**src/rtl/uart_rx.sv**
```systemverilog
// uart_rx: oversampling 8N1 UART receiver.
// RsRx is double-flopped into rx_s. A free-running divider produces one tick
// every TICK_DIV clocks. The start bit is sampled after SAMPLING_RATE/2 ticks,
// and each data bit and the stop bit after SAMPLING_RATE further ticks.
// Optional feature macro: UART_RX_FRAME_ERR_EN. When it is defined, the
// frame_err port exists and a low stop bit pulses frame_err instead of
// loading data_out.
module uart_rx #(
    parameter int CLOCK_FREQ    = 100_000_000,
    parameter int BAUD_RATE     = 115200,
    parameter int SAMPLING_RATE = 16
) (
    input  logic       clk,
    input  logic       rst_n,
    input  logic       RsRx,
    output logic [7:0] data_out,
    output logic       receiving,
    output logic       received
`ifdef UART_RX_FRAME_ERR_EN
    ,
    output logic       frame_err
`endif
);

    localparam int TICK_DIV = CLOCK_FREQ / (BAUD_RATE * SAMPLING_RATE);
    localparam int DIV_W    = (TICK_DIV > 1) ? $clog2(TICK_DIV) : 1;
    localparam int TCNT_W   = $clog2(SAMPLING_RATE);

    localparam logic [DIV_W-1:0]  DIV_LAST  = DIV_W'(TICK_DIV - 1);
    localparam logic [TCNT_W-1:0] HALF_LAST = TCNT_W'(SAMPLING_RATE / 2 - 1);
    localparam logic [TCNT_W-1:0] BIT_LAST  = TCNT_W'(SAMPLING_RATE - 1);

    typedef enum logic [1:0] {
        IDLE,
        START,
        DATA,
        STOP
    } state_t;

    state_t            state;
    logic              rx_m;
    logic              rx_s;
    logic [DIV_W-1:0]  div;
    logic              tick;
    logic [TCNT_W-1:0] tcnt;
    logic [2:0]        bcnt;
    logic [7:0]        shift;
    logic              start_det;

    // The frame begins on the first low level seen while idle.
    always_comb begin
        start_det = (state == IDLE) && !rx_s;
    end

    // Two-flop synchronizer for the asynchronous serial line; idles high.
    always_ff @(posedge clk) begin
        if (!rst_n) begin
            rx_m <= 1'b1;
            rx_s <= 1'b1;
        end else begin
            rx_m <= RsRx;
            rx_s <= rx_m;
        end
    end

    // Tick divider, restarted at the start edge so that samples stay aligned to the frame.
    always_ff @(posedge clk) begin
        if (!rst_n) begin
            div  <= '0;
            tick <= 1'b0;
        end else if (start_det) begin
            div  <= '0;
            tick <= 1'b0;
        end else if (div == DIV_LAST) begin
            div  <= '0;
            tick <= 1'b1;
        end else begin
            div  <= div + 1'b1;
            tick <= 1'b0;
        end
    end

    // Frame state machine with registered outputs.
    always_ff @(posedge clk) begin
        if (!rst_n) begin
            state     <= IDLE;
            tcnt      <= '0;
            bcnt      <= '0;
            shift     <= '0;
            data_out  <= '0;
            receiving <= 1'b0;
            received  <= 1'b0;
`ifdef UART_RX_FRAME_ERR_EN
            frame_err <= 1'b0;
`endif
        end else begin
            received  <= 1'b0;
`ifdef UART_RX_FRAME_ERR_EN
            frame_err <= 1'b0;
`endif
            case (state)
                IDLE: begin
                    if (!rx_s) begin
                        state     <= START;
                        tcnt      <= '0;
                        receiving <= 1'b1;
                    end
                end
                START: begin
                    if (tick) begin
                        if (tcnt == HALF_LAST) begin
                            tcnt <= '0;
                            if (!rx_s) begin
                                state <= DATA;
                                bcnt  <= '0;
                            end else begin
                                // A start bit that is high in the middle is a glitch.
                                state     <= IDLE;
                                receiving <= 1'b0;
                            end
                        end else begin
                            tcnt <= tcnt + 1'b1;
                        end
                    end
                end
                DATA: begin
                    if (tick) begin
                        if (tcnt == BIT_LAST) begin
                            tcnt        <= '0;
                            shift[bcnt] <= rx_s;
                            if (bcnt == 3'd7) begin
                                state <= STOP;
                                bcnt  <= '0;
                            end else begin
                                bcnt <= bcnt + 1'b1;
                            end
                        end else begin
                            tcnt <= tcnt + 1'b1;
                        end
                    end
                end
                STOP: begin
                    if (tick) begin
                        if (tcnt == BIT_LAST) begin
                            tcnt      <= '0;
                            state     <= IDLE;
                            receiving <= 1'b0;
`ifdef UART_RX_FRAME_ERR_EN
                            if (rx_s) begin
                                data_out <= shift;
                                received <= 1'b1;
                            end else begin
                                frame_err <= 1'b1;
                            end
`else
                            data_out <= shift;
                            received <= 1'b1;
`endif
                        end else begin
                            tcnt <= tcnt + 1'b1;
                        end
                    end
                end
                default: begin
                    state     <= IDLE;
                    receiving <= 1'b0;
                end
            endcase
        end
    end

endmodule

```
**config.mk**
```make
export PLATFORM = asap7
export DESIGN_NAME = uart_rx
export DESIGN_NICKNAME = d
export VERILOG_FILES = /design/src/rtl/uart_rx.sv
export SDC_FILE = /design/constraint.sdc
export NUM_CORES = 1
export LEC_CHECK = 0
export ABC_AREA = 0
export BUFFER_PORTS_ARGS = -buffer_cell BUFx2_ASAP7_75t_R
export CORE_AREA = 0.8 0.8 7.3 7.5
export CORNER = BC
export DETAILED_ROUTE_END_ITERATION = 6
export DIE_AREA = 0 0 8.1 8.3
export PLACE_DENSITY = 0.78
export SYNTH_ARGS = -nofsm -noshare
export SYNTH_HDL_FRONTEND = slang
export SYNTH_SLANG_ARGS = --single-unit
```
**constraint.sdc**
```tcl
# times in ps, capacitances in fF
create_clock -name clk -period 457 [get_ports clk]
set_input_delay 45.7 -clock clk [delete_from_list [all_inputs] [get_ports clk]]
set_output_delay 45.7 -clock clk [all_outputs]
set_load 3 [all_outputs]
```
### Word level (Yosys, flattened, before mapping)

Cells that the tools add are included.
W data, S select, Z words.

| operators by class | value |
|---|---|
| add/subtract/negate cells | 3 |
| multipliers | 0 |
| div/mod/pow operators | 0 |
| $lt $le $gt $ge | 2 |
| eq/ne operators | 18 |
| shifts and indexed selects | 0 |
| multiplexer cells | 35 |
| bitwise logic cells | 1 |
| reductions and logical operators | 16 |

Operators by type and width:

| kind | count |
|---|---|
| $mux W4 | 5 |
| $ne A2 B2 Y1 const B | 10 |
| $mux W2 | 9 |
| $mux W3 | 6 |
| $pmux W4 S3 | 1 |
| $reduce_and A3 Y1 | 4 |
| $mux W1 | 9 |
| $bwmux W8 | 1 |
| $pmux W2 S4 | 1 |
| $reduce_and A8 Y1 | 1 |
| $reduce_and A7 Y1 | 1 |
| $add A6 B1 Y6 const B | 1 |
| $eq A6 B6 Y1 const B | 1 |
| $pmux W3 S2 | 1 |
| $reduce_and A6 Y1 | 1 |
| $add A4 B1 Y4 const B | 1 |
| $eq A2 B2 Y1 const B | 2 |
| $eq A4 B3 Y1 const B | 1 |
| $eq A4 B4 Y1 const B | 1 |
| $lt A3 B4 Y1 const B | 1 |
| $reduce_or A2 Y1 | 2 |
| $add A3 B1 Y3 const B | 1 |
| $demux W1 S3 | 1 |
| $eq A3 B3 Y1 const B | 1 |
| other kinds (11) | 12 |

| storage, ports and cells | value |
|---|---|
| register bits | 36 |
| bits in latches | 0 |
| RAM bits | 0 |
| memory bits (read-only) | 0 |
| output and inout bits | 10 |
| logic and storage cells | 86 |
| memories | 0 |

### Logic depth before layout (Yosys ltp)

Gate-level depths: netlist of run 1.

| logic depth | value |
|---|---|
| word-level depth | 5 |
| mapped depth | 6 |

### Least setup slack after synthesis of run 1

No wires, ideal clock.

| timing | value |
|---|---|
| path kind | reg-to-reg |
| from | register tcnt[0] |
| to | register data_out[6] |
| setup time | 15.2 ps |
| arrival | 183.4 ps |
| required time | 441.8 ps |
| path slack | 258.4 ps |
| cell stages (with the launch flop) | 7 |
| path through | DFFHQNx1 -> OR5x1 -> OR3x1 -> BUFx3 -> BUFx4f -> NAND2x1 -> OA211x2 |

| on the way | value |
|---|---|
| cells in the longest elaborated chain, start to end | 2 |

Ends and longest elaborated chain:

| what | line | source |
|---|---|---|
| start, declared | 45 | `logic [TCNT_W-1:0] tcnt;` |
| start signal, assigned | 122 | `tcnt <= tcnt + 1'b1;` |
| start signal, assigned | 138 | `tcnt <= tcnt + 1'b1;` |
| start signal, assigned | 160 | `tcnt <= tcnt + 1'b1;` |
| $eq A4 B4 Y1 | 144 | `if (tcnt == BIT_LAST) begin` |
| $reduce_and A3 Y1 (no source line) | -- |  |
| end signal, assigned | 156 | `data_out <= shift;` |
| end, declared | 16 | `output logic [7:0] data_out,` |

No other way between the ends.
A chain may end at the register's enable or synchronous reset.

### Worst setup path in the final report of run 1

| timing | value |
|---|---|
| from | register tcnt[0] |
| to | register data_out[0] |

The elaborated chain is that of the path after synthesis.

==> impl_results.md, run 1 <==
* GR Overflow Total at 0
* M2 wire length at 137 um
* Crit path max fanout at 17
* Clock Latency Late Sink at 38 ps
* Share of the synthesized area in the top cell type at 43.2%
* Arr. time, crit path at 248 ps
* Mean Syn Cell Area at 0.129 um2
* CTS tree: done
* P per Cell Area at 8870 nW/um2
* CP Launch Point: tcnt[0]
* Global-route wire length before repair at 637 um
* Placer Congestion at 0.502
* Post-route setup slack at 239 ps
* Top cells by area, synth: DFFHQNx1 (43%), OA211x2 (6.2%), NAND2x1 (6.1%), INVx1 (5.4%), AND3x1 (5.0%)
* Chip height at 8.30 um
* Post-cts resize count at 0
* Worst-margin pin slew at 105 ps
* Num Clock Sinks at 36
* CTS Buffer Depth at 2
* GR Util All Layers at 7.29%
* Row cnt at 24
* RSZ-0062 raised after global routing: no
* Max cap viols at 0
* Drt drc at 0
* Drt via density at 6.44
* Synth Register Bits at 36
* Port buffer count at 12
* Post-synthesis cell area at 24.3 um2
* Dpl ws at 239 ps
* Area of the core at 42.0 um2
* Vias at 1,598
* DRT Wirelength at 374 um
* Synth area leader: DFFHQNx1
* Largest net degree at the start of global routing at 24
* HP Class: input port to register
* Synth Warn # at 1
* Hold Buf Count CTS at 0
* Commonest non-fill, non-tap cell in the layout: DFFHQNx1
* Min-Delay Startpoint: RsRx
* M4 wire len at 26 um
* Peak supply drop at 2.00 mV
* Initial Utilization at 57.8%
* Reg clk slew, reported paths at 24 ps
* Syn Inst Count at 188
* Setup violators final at 0
* Fin crit share at 47.6%
* Post-synthesis cell type count at 26
* Footprint of the multi-input gates at 11.7 um2
* Starting DRC count in detailed routing at 50
* Final antenna-violating net count at 0
* Final slew viol count at 0
* Syn Nets at 191
* Share of cells above drive strength 1 at 27.0%
* Pre-antenna DRT Iters at 3
* Setup CP Type: register to register
* Max Clk Rate at 4.59 GHz
* Clock root buffer: BUFx2
* Setup Fix Bufs, Post-CTS at 0
* Clock Skew at 3.04 ps
* Startpoint types: register
* Number of global-route vias before repair at 1,503
* Critical Path RT at 488 ps
* Wire per inst at 1.51 um
* Sequential cell area at 10.5 um2
* Leak pwr at 16.2 nW
* Die area at 67.2 um2
* M3 routed WL at 203 um
* # diodes at 0
* Post-layout net count at 202
* Final hold vios at 0
* H-tree level count at 2
* Outcome: completed
* Relative max-transition margin at 67.3%
* Filler cell count at 216
* I/O pin cnt at 13
* Cts bufs inserted at 5
* Final setup TNS at 0 ps
* Final HPWL DP at 269 um
* Crit path time final at 218 ps
* Crit. End Element: register
* Post-synthesis sequential area ratio at 43.2%
* Crit Reg-Reg Startpoint: tcnt[0]
* Die X at 8.10 um
* Area growth syn-to-layout at 10.3%
* Commonest non-fill, non-tap cells in the layout: DFFHQNx1 (36), INVx1 (30), NAND2x1 (17), BUFx2 (17), AND3x1 (14)
[kinds of logic after synthesis]
| family | share of synthesized area [%] |
|---|---|
| compound gates | 20.6 |
| simple gates | 25.8 |
| buf+inv | 8.41 |
| flops | 43.2 |
| xor+xnor | 1.98 |
[Yosys cell counts]
library cell and number:
AOI221x1 1, AOI22x1 1, AOI21x1 4, NOR3x1 1, OA31x2 1, OA21x2 6, DFFHQNx1 36, OR3x1 13
BUFx3 2, OA211x2 13, AND2x2 7, OR5x1 2, XOR2x2 3, AOI211x1 1, BUFx2 4, AO21x1 4
OAI21x1 10, OAI22x1 1, OR4x1 6, BUFx6f 1, AND3x1 14, OR2x2 4, BUFx4f 1, NAND2x1 17
NOR2x1 5, INVx1 30
[stage by stage]
stage	utilization [%]	power (mW)	area (um2)	cells	hold slack [ps]
2_1_floorplan	-	0.150	24.3	188	30.4
3_3_place_gp	61.5	0.151	25.8	240	30.8
3_5_place_dp	61.5	0.152	25.8	240	31.3
4_1_cts	63.7	0.237	26.8	248	18.4
5_1_grt	63.7	0.243	26.8	248	16.7
6_report	63.7	0.237	26.8	248	18.6
[state kept, by name, summed over array words and instances (netlist names), 2 cells and up]
register  flops
data_out      8
div           6
shift         8
state         2
tcnt          4
bcnt          3
[worst max-delay path, cell delays in order (launching register included)]
cell and delay, ps:
DFFHQNx1 56, OR5x1 49, OR3x1 62, NAND2x1 19
OA211x2 22
[final timing paths]
check	end	slack [ps]	cells past startpoint
max	data_out[0]	239	4
min	rx_m	19	2
max reg2reg	data_out[0]	239	4
min reg2reg	rx_s	32	1
[metal layers]
metal | global-route usage (%) | up-vias | part of all wire, %
M6 | 0 | 0 | 0
M7 | 0 | - | 0
M3 | 16.1 | 76 | 54
M2 | 14.4 | 853 | 37
M5 | 2.16 | 0 | 2.1
M1 | - | 654 | -
M4 | 2.56 | 15 | 7.0
[power breakdown]
part / total [mW] / switching [mW] / leakage, nW / internal (mW)
Sequential: 0.128 / 0.00570 / 5.87 / 0.122
Clock: 0.0901 / 0.0406 / 0.761 / 0.0495
Combinational: 0.0195 / 0.0108 / 9.54 / 0.00864
Total: 0.237 / 0.0572 / 16.2 / 0.180
[cell type report]
cell class	instances	area share (%)
tap	48	5.23
inverter	30	4.90
clock buffer	8	3.54
sequential	36	39.2
timing repair buffer	12	3.27
multi-input combinational	114	43.8
No activity file was read; power rests on OpenSTA's default activity.
==> run 2: changes to the inputs <==
Settings changed: CORE_AREA 0.8 0.8 7.3 7.5 to 0.8 0.8 7.7 7.9, DIE_AREA 0 0 8.1 8.3 to 0 0 8.5 8.7, PLACE_DENSITY 0.78 to 0.74.
Clock period 457 ps to 200 ps, I/O delays scaled along.
==> run 2 against run 1 <==
Net effect:
- clock power increased by 79%
- die area increased by 10%
- setup slack got worse by 220 ps
- sequential power increased by 120%
- global-route usage decreased by 0.25 points
- clock skew increased by 0.24 ps
- worst hold slack got worse by 13 ps
- wire length increased by 1.6%
- highest routed layer unchanged
- total power increased by 110%
- critical path depth increased by 1
- via count increased by 0.94%
- register-to-register slack got worse by 220 ps
==> impl_results.md, run 2 (same netlist as run 1, synthesis figures left out) <==
* Outcome: completed
* Relative max-transition margin at 75.5% (+8.2 points)
* Design Power at 0.505 mW (+110%)
* Wire per inst at 1.44 um (-4.6%)
* Highest metal used: M5
* Drt via density at 6.11 (-5.2%)
* Setup violators final at 0 (unchanged)
* M4 wire len at 28 um (+7.7%)
* Final setup TNS at 0 ps (unchanged)
* Peak supply drop at 3.82 mV (+91%)
* Dpl ws at 16.6 ps (-222 ps)
* Num Clock Sinks at 36 (unchanged)
* Post-cts resize count at 0 (unchanged)
* Critical Path RT at 229 ps (-258 ps)
* GR Overflow Total at 0 (unchanged)
* I/O pin cnt at 13 (unchanged)
* Die area at 74.0 um2 (+10%)
* Stages on the worst setup path at 5 (+1)
* # diodes at 0 (unchanged)
* Final hold vios at 0 (unchanged)
* CP Launch Point: tcnt[3]
* Max stage delay on crit path at 43 ps (-19 ps)
* R2R setup slack at 16 ps (-223 ps)
* Chip height at 8.70 um (+4.8%)
* Leak pwr at 17.5 nW (+8.3%)
* CTS Buffer Depth at 2 (unchanged)
* Crit path to: bcnt[1]
* M3 routed WL at 202 um (-0.49%)
* Reg clk slew, reported paths at 23 ps (about the same)
* Fin crit share at 91.8% (+44 points)
* Max Clk Rate at 5.44 GHz (+19%)
* Vias at 1,613 (+0.94%)
* Global-route wire length before repair at 656 um (+3.0%)
* DRT Wirelength at 380 um (+1.6%)
* Crit path max fanout at 4 (-13)
* Placer Congestion at 0.499 (-0.56%)
* P per Cell Area at 18,200 nW/um2 (+110%)
* Cts bufs inserted at 5 (unchanged)
* Starting DRC count in detailed routing at 51 (+2.0%)
* Crit Reg-Reg Endpoint: bcnt[1]
* CP bufs+invs at 1 (+1)
* Initial Utilization at 50.4% (-7.4 points)
* Clock root buffer: BUFx2
* Final instance area at 27.7 um2 (+3.6%)
* Pre-antenna DRT Iters at 4 (+1)
* Area of the core at 48.1 um2 (+15%)
* Drt drc at 0 (unchanged)
* Final HPWL DP at 279 um (+3.8%)
* M2 wire length at 141 um (+2.9%)
* Row cnt at 26 (+8.3%)
* CTS tree: done
* Area growth syn-to-layout at 14.2%
* Worst path most repeated cell: OR5x1
* Clock Skew at 3.28 ps (+0.242 ps)
* Max cap viols at 0 (unchanged)
* Final antenna-violating net count at 0 (unchanged)
* CP max-delay cell: DFFHQNx1
* Crit Reg-Reg Startpoint: tcnt[3]
* Arr. time, crit path at 213 ps (-35 ps)
* Crit. End Element: register
* Share of cells above drive strength 1 at 31.1% (+4.1 points)
* Clock Latency Late Sink at 38 ps (about the same)
* Commonest non-fill, non-tap cell in the layout: DFFHQNx1
* HP Class: input port to register
* Final slew viol count at 0 (unchanged)
* Die X at 8.50 um (+4.9%)
* Port buffer count at 12 (unchanged)
* Largest registers: data_out (8), shift (8), div (6)
* Worst r2r path cells at 5 (+1)
* H-tree level count at 2 (unchanged)
* Commonest non-fill, non-tap cells in the layout: DFFHQNx1 (36), INVx1 (30), BUFx2 (19), NAND2x1 (17), AND3x1 (14)
* GR Util All Layers at 7.05% (-0.25 points)
* Worst path top cell family by delay: simple AND/OR/NAND/NOR gates
* Number of global-route vias before repair at 1,550 (+3.1%)
* Filler cell count at 266 (+23%)
* Crit path cell chain: OR5x1 > BUFx3 > OR3x1 > OR5x1 > OAI22x1
* Largest net degree at the start of global routing at 23 (-4.2%)
* Dpl cell area at 27.0 um2 (+4.5%)
* Crit path time final at 184 ps (-34.0 ps)
* Setup CP Type: register to register
* Startpoint types: register
* RSZ-0062 raised after global routing: no
* Post-layout net count at 215 (+6.4%)
* Post-route setup slack at 16.3 ps (-223 ps)
* WHS at 5.93 ps (-12.6 ps)
* Worst-margin pin slew at 78.4 ps (-26.2 ps)
==> run 2: worst reg2reg max path, delay by kind of cell, from the launching register on <==
kind            cells  stage delay [ps]
compound gates      1               11
buf+inv             1               19
flops               1               43
simple gates        3              103
==> run 2: final cells by class <==
class                   instances  area (um2)  share of cell area, %
repair buffers                 25        2.00                   7.20
well taps                      52        1.52                   5.47
multi-input cells             114        11.7                   42.3
flip-flops and latches         36        10.5                   37.9
inverters                      30        1.31                   4.73
clock buffers                   7       0.671                   2.42
==> run 2: report_power, final <==
group	total [mW]	internal (mW)	switching, mW
Sequential	0.285	0.279	0.00634
Combinational	0.0588	0.0264	0.0324
Clock	0.161	0.0738	0.0874
Total	0.505	0.379	0.126
==> run 2: how the worst min path moves through the flow <==
stage | startpoint | end | slack (ps) | cells after the start
5_1_grt | RsRx | rx_m | 4 | 3
4_1_cts | RsRx | rx_m | 5 | 3
3_5_place_dp | rx_m | rx_s | 31 | 1
6_report | RsRx | rx_m | 6 | 3
3_3_place_gp | rx_m | rx_s | 31 | 1
2_1_floorplan | RsRx | rx_m | 25 | 1
==> run 2: per-stage QoR <==
stage / util [%] / cells
detailed placement: 56.1 / 256
global route: 57.6 / 264
global placement: 56.1 / 256
CTS: 57.6 / 264
finish: 57.6 / 264
floorplan: - / 188
==> run 2: layer usage <==
layer / GRT usage, % / vias up
M4: 2.51 / 9
M7: 0 / -
M5: 2.20 / 0
M6: 0 / 0
M1: - / 679
M3: 14.9 / 62
M2: 14.5 / 863
==> run 2: what timing repair did <==
item | CTS | global route
hold buffers | 1 | 0
endpoints found under the setup margin | 0 | 0
setup buffers | 0 | 0
endpoints found under the hold margin | 1 | 0
==> run 3: changes to the inputs <==
Settings changed: CELL_PAD_IN_SITES_DETAIL_PLACEMENT set to 0, CELL_PAD_IN_SITES_GLOBAL_PLACEMENT set to 1, CORE_AREA 0.8 0.8 7.7 7.9 to 0.8 0.8 8.5 8.7, DIE_AREA 0 0 8.5 8.7 to 0 0 9.3 9.5.
==> run 3 against run 2 <==
Net effect:
- setup slack worse by 4.6 ps
- flip-flop and latch count stayed put
- register-to-register slack worse by 5 ps
- largest power group unchanged
==> impl_results.md, run 3 (same netlist as run 1, synthesis figures left out) <==
* Filler cell count at 317 (+19%)
* Area of the core at 60.0 um2 (+25%)
* Num Clock Sinks at 36 (unchanged)
* Commonest non-fill, non-tap cells in the layout: DFFHQNx1 (36), INVx1 (30), BUFx2 (19), NAND2x1 (17), AND3x1 (14)
* Crit. End Element: register
* Largest net degree at the start of global routing at 23 (unchanged)
* Min-Delay Startpoint: RsRx
* Reg clk slew, reported paths at 24 ps (about the same)
* Die area at 88.4 um2 (+19%)
* Critical Path RT at 225 ps (-4 ps)
* Leak pwr at 17.4 nW (-0.54%)
* Chip height at 9.50 um (+9.2%)
* GR Util All Layers at 5.79% (-1.3 points)
* Initial Utilization at 40.4% (-10 points)
* Setup violators final at 0 (unchanged)
* Setup CP Type: register to register
* P per Cell Area at 18,300 nW/um2 (+0.53%)
* Fin crit share at 94.1% (+2.3 points)
* Final HPWL DP at 279 um (about the same)
* Worst-margin pin slew at 77.2 ps (-1.23 ps)
* Hold Buf Count CTS at 1 (unchanged)
* Outcome: completed
* DRT Wirelength at 381 um (+0.26%)
* Final setup TNS at 0 ps (unchanged)
* # diodes at 0 (unchanged)
* Worst r2r path cells at 5 (unchanged)
* Crit path max fanout at 4 (unchanged)
* Max cap viols at 0 (unchanged)
* Post-layout net count at 212 (-1.4%)
* GRT M2 Usage at 11.9% (-2.6 points)
* Crit Reg-Reg Startpoint: tcnt[3]
* Final hold vios at 0 (unchanged)
* Footprint of the multi-input gates at 11.7 um2 (unchanged)
* Most used routing layer: M3
* Clock root buffer: BUFx2
* Peak supply drop at 4.00 mV (+4.6%)
* Max Clk Rate at 5.31 GHz (-2.4%)
* RSZ-0062 raised after global routing: no
* Commonest non-fill, non-tap cell in the layout: DFFHQNx1
* Crit Reg-Reg Endpoint: bcnt[1]
* Hold endpoint: rx_m
* Vias at 1,597 (-0.99%)
* Crit path time final at 188 ps (+4.57 ps)
* Drt via density at 5.96 (-2.5%)
* CTS Buffer Depth at 2 (unchanged)
* Die X at 9.30 um (+9.4%)
* Number of global-route vias before repair at 1,561 (+0.71%)
* Drt drc at 0 (unchanged)
* I/O pin cnt at 13 (unchanged)
* Pre-antenna DRT Iters at 4 (unchanged)
* Placer Congestion at 0.505 (+1.0%)
* Cts bufs inserted at 5 (unchanged)
* M3 Track Usage GR at 12.2% (-2.7 points)
* Row cnt at 29 (+12%)
* Wire per inst at 1.42 um (-1.2%)
* GRT M4 Usage at 2.39% (-0.12 points)
* Port buffer count at 12 (unchanged)
* Arr. time, crit path at 214 ps (about the same)
* Final antenna-violating net count at 0 (unchanged)
* Hold Path Stages at 3 (unchanged)
* Post-cts resize count at 0 (unchanged)
* Setup Fix Bufs, Post-CTS at 0 (unchanged)
* HP Class: input port to register
* Share of cells above drive strength 1 at 30.5% (-0.66 points)
* Largest registers: data_out (8), shift (8), div (6)
* H-tree level count at 2 (unchanged)
* Global-route wire length before repair at 657 um (+0.15%)
* Relative max-transition margin at 75.9% (+0.38 points)
* R2R setup slack at 12 ps (-5 ps)
* Sequential cell area at 10.5 um2 (unchanged)
* CTS tree: done
* Final slew viol count at 0 (unchanged)
* Area growth syn-to-layout at 14.4%
* Clock Skew at 3.34 ps (+0.0586 ps)
* Starting DRC count in detailed routing at 32 (-37%)
* Startpoint types: register
* Clock Latency Late Sink at 38 ps (about the same)
* GR Overflow Total at 0 (unchanged)
* Design Power at 0.509 mW (+0.69%)
-- run 3: power breakdown --
part	total (mW)	internal, mW	switching, mW
Clock	0.169	0.0765	0.0924
Combinational	0.0546	0.0232	0.0314
Sequential	0.285	0.279	0.00624
Total	0.509	0.379	0.130
-- run 3: worst max path at each step --
stage / slack, ps / start / endpoint / cells after the start
floorplan: 1 / tcnt[0] / data_out[6] / 6
global placement: 19 / tcnt[3] / shift[4] / 4
detailed placement: 17 / tcnt[3] / shift[4] / 4
CTS: 13 / tcnt[3] / bcnt[1] / 5
global route: 7 / tick / bcnt[1] / 5
finish: 12 / tcnt[3] / bcnt[1] / 5
-- run 3: worst max-delay path, stage by stage, from the launching register on --
cell,delay [ps]
DFFHQNx1,45
OR5x1,43
BUFx3,19
OR3x1,23
OR5x1,36
OAI22x1,10
-- run 3: area by class of cell --
type,count,share of cell area (%)
inverter,30,4.72
tap,58,6.09
clock buffer,7,2.41
sequential,36,37.8
multi-input combinational,114,42.3
clock inverter,1,0.262
timing repair buffer,22,6.46
-- run 3: stage by stage --
stage | hold slack [ps] | cell area (um2) | cells | util [%] | setup slack, ps
6_report | 6.05 | 27.8 | 268 | 46.3 | 11.8
5_1_grt | 3.15 | 27.8 | 268 | 46.3 | 6.75
4_1_cts | 5.30 | 27.8 | 268 | 46.3 | 13.1
3_5_place_dp | 30.9 | 27.0 | 259 | 44.9 | 17.0
3_3_place_gp | 31.5 | 27.0 | 259 | 44.9 | 19.0
2_1_floorplan | 24.6 | 24.3 | 188 | - | 1.41
-- run 3: layer usage --
layer  up-vias  wire, um
M7           -         0
M6           0         0
M5           0         6
M4          11        22
M3          52       198
M2         860       154
M1         674         -
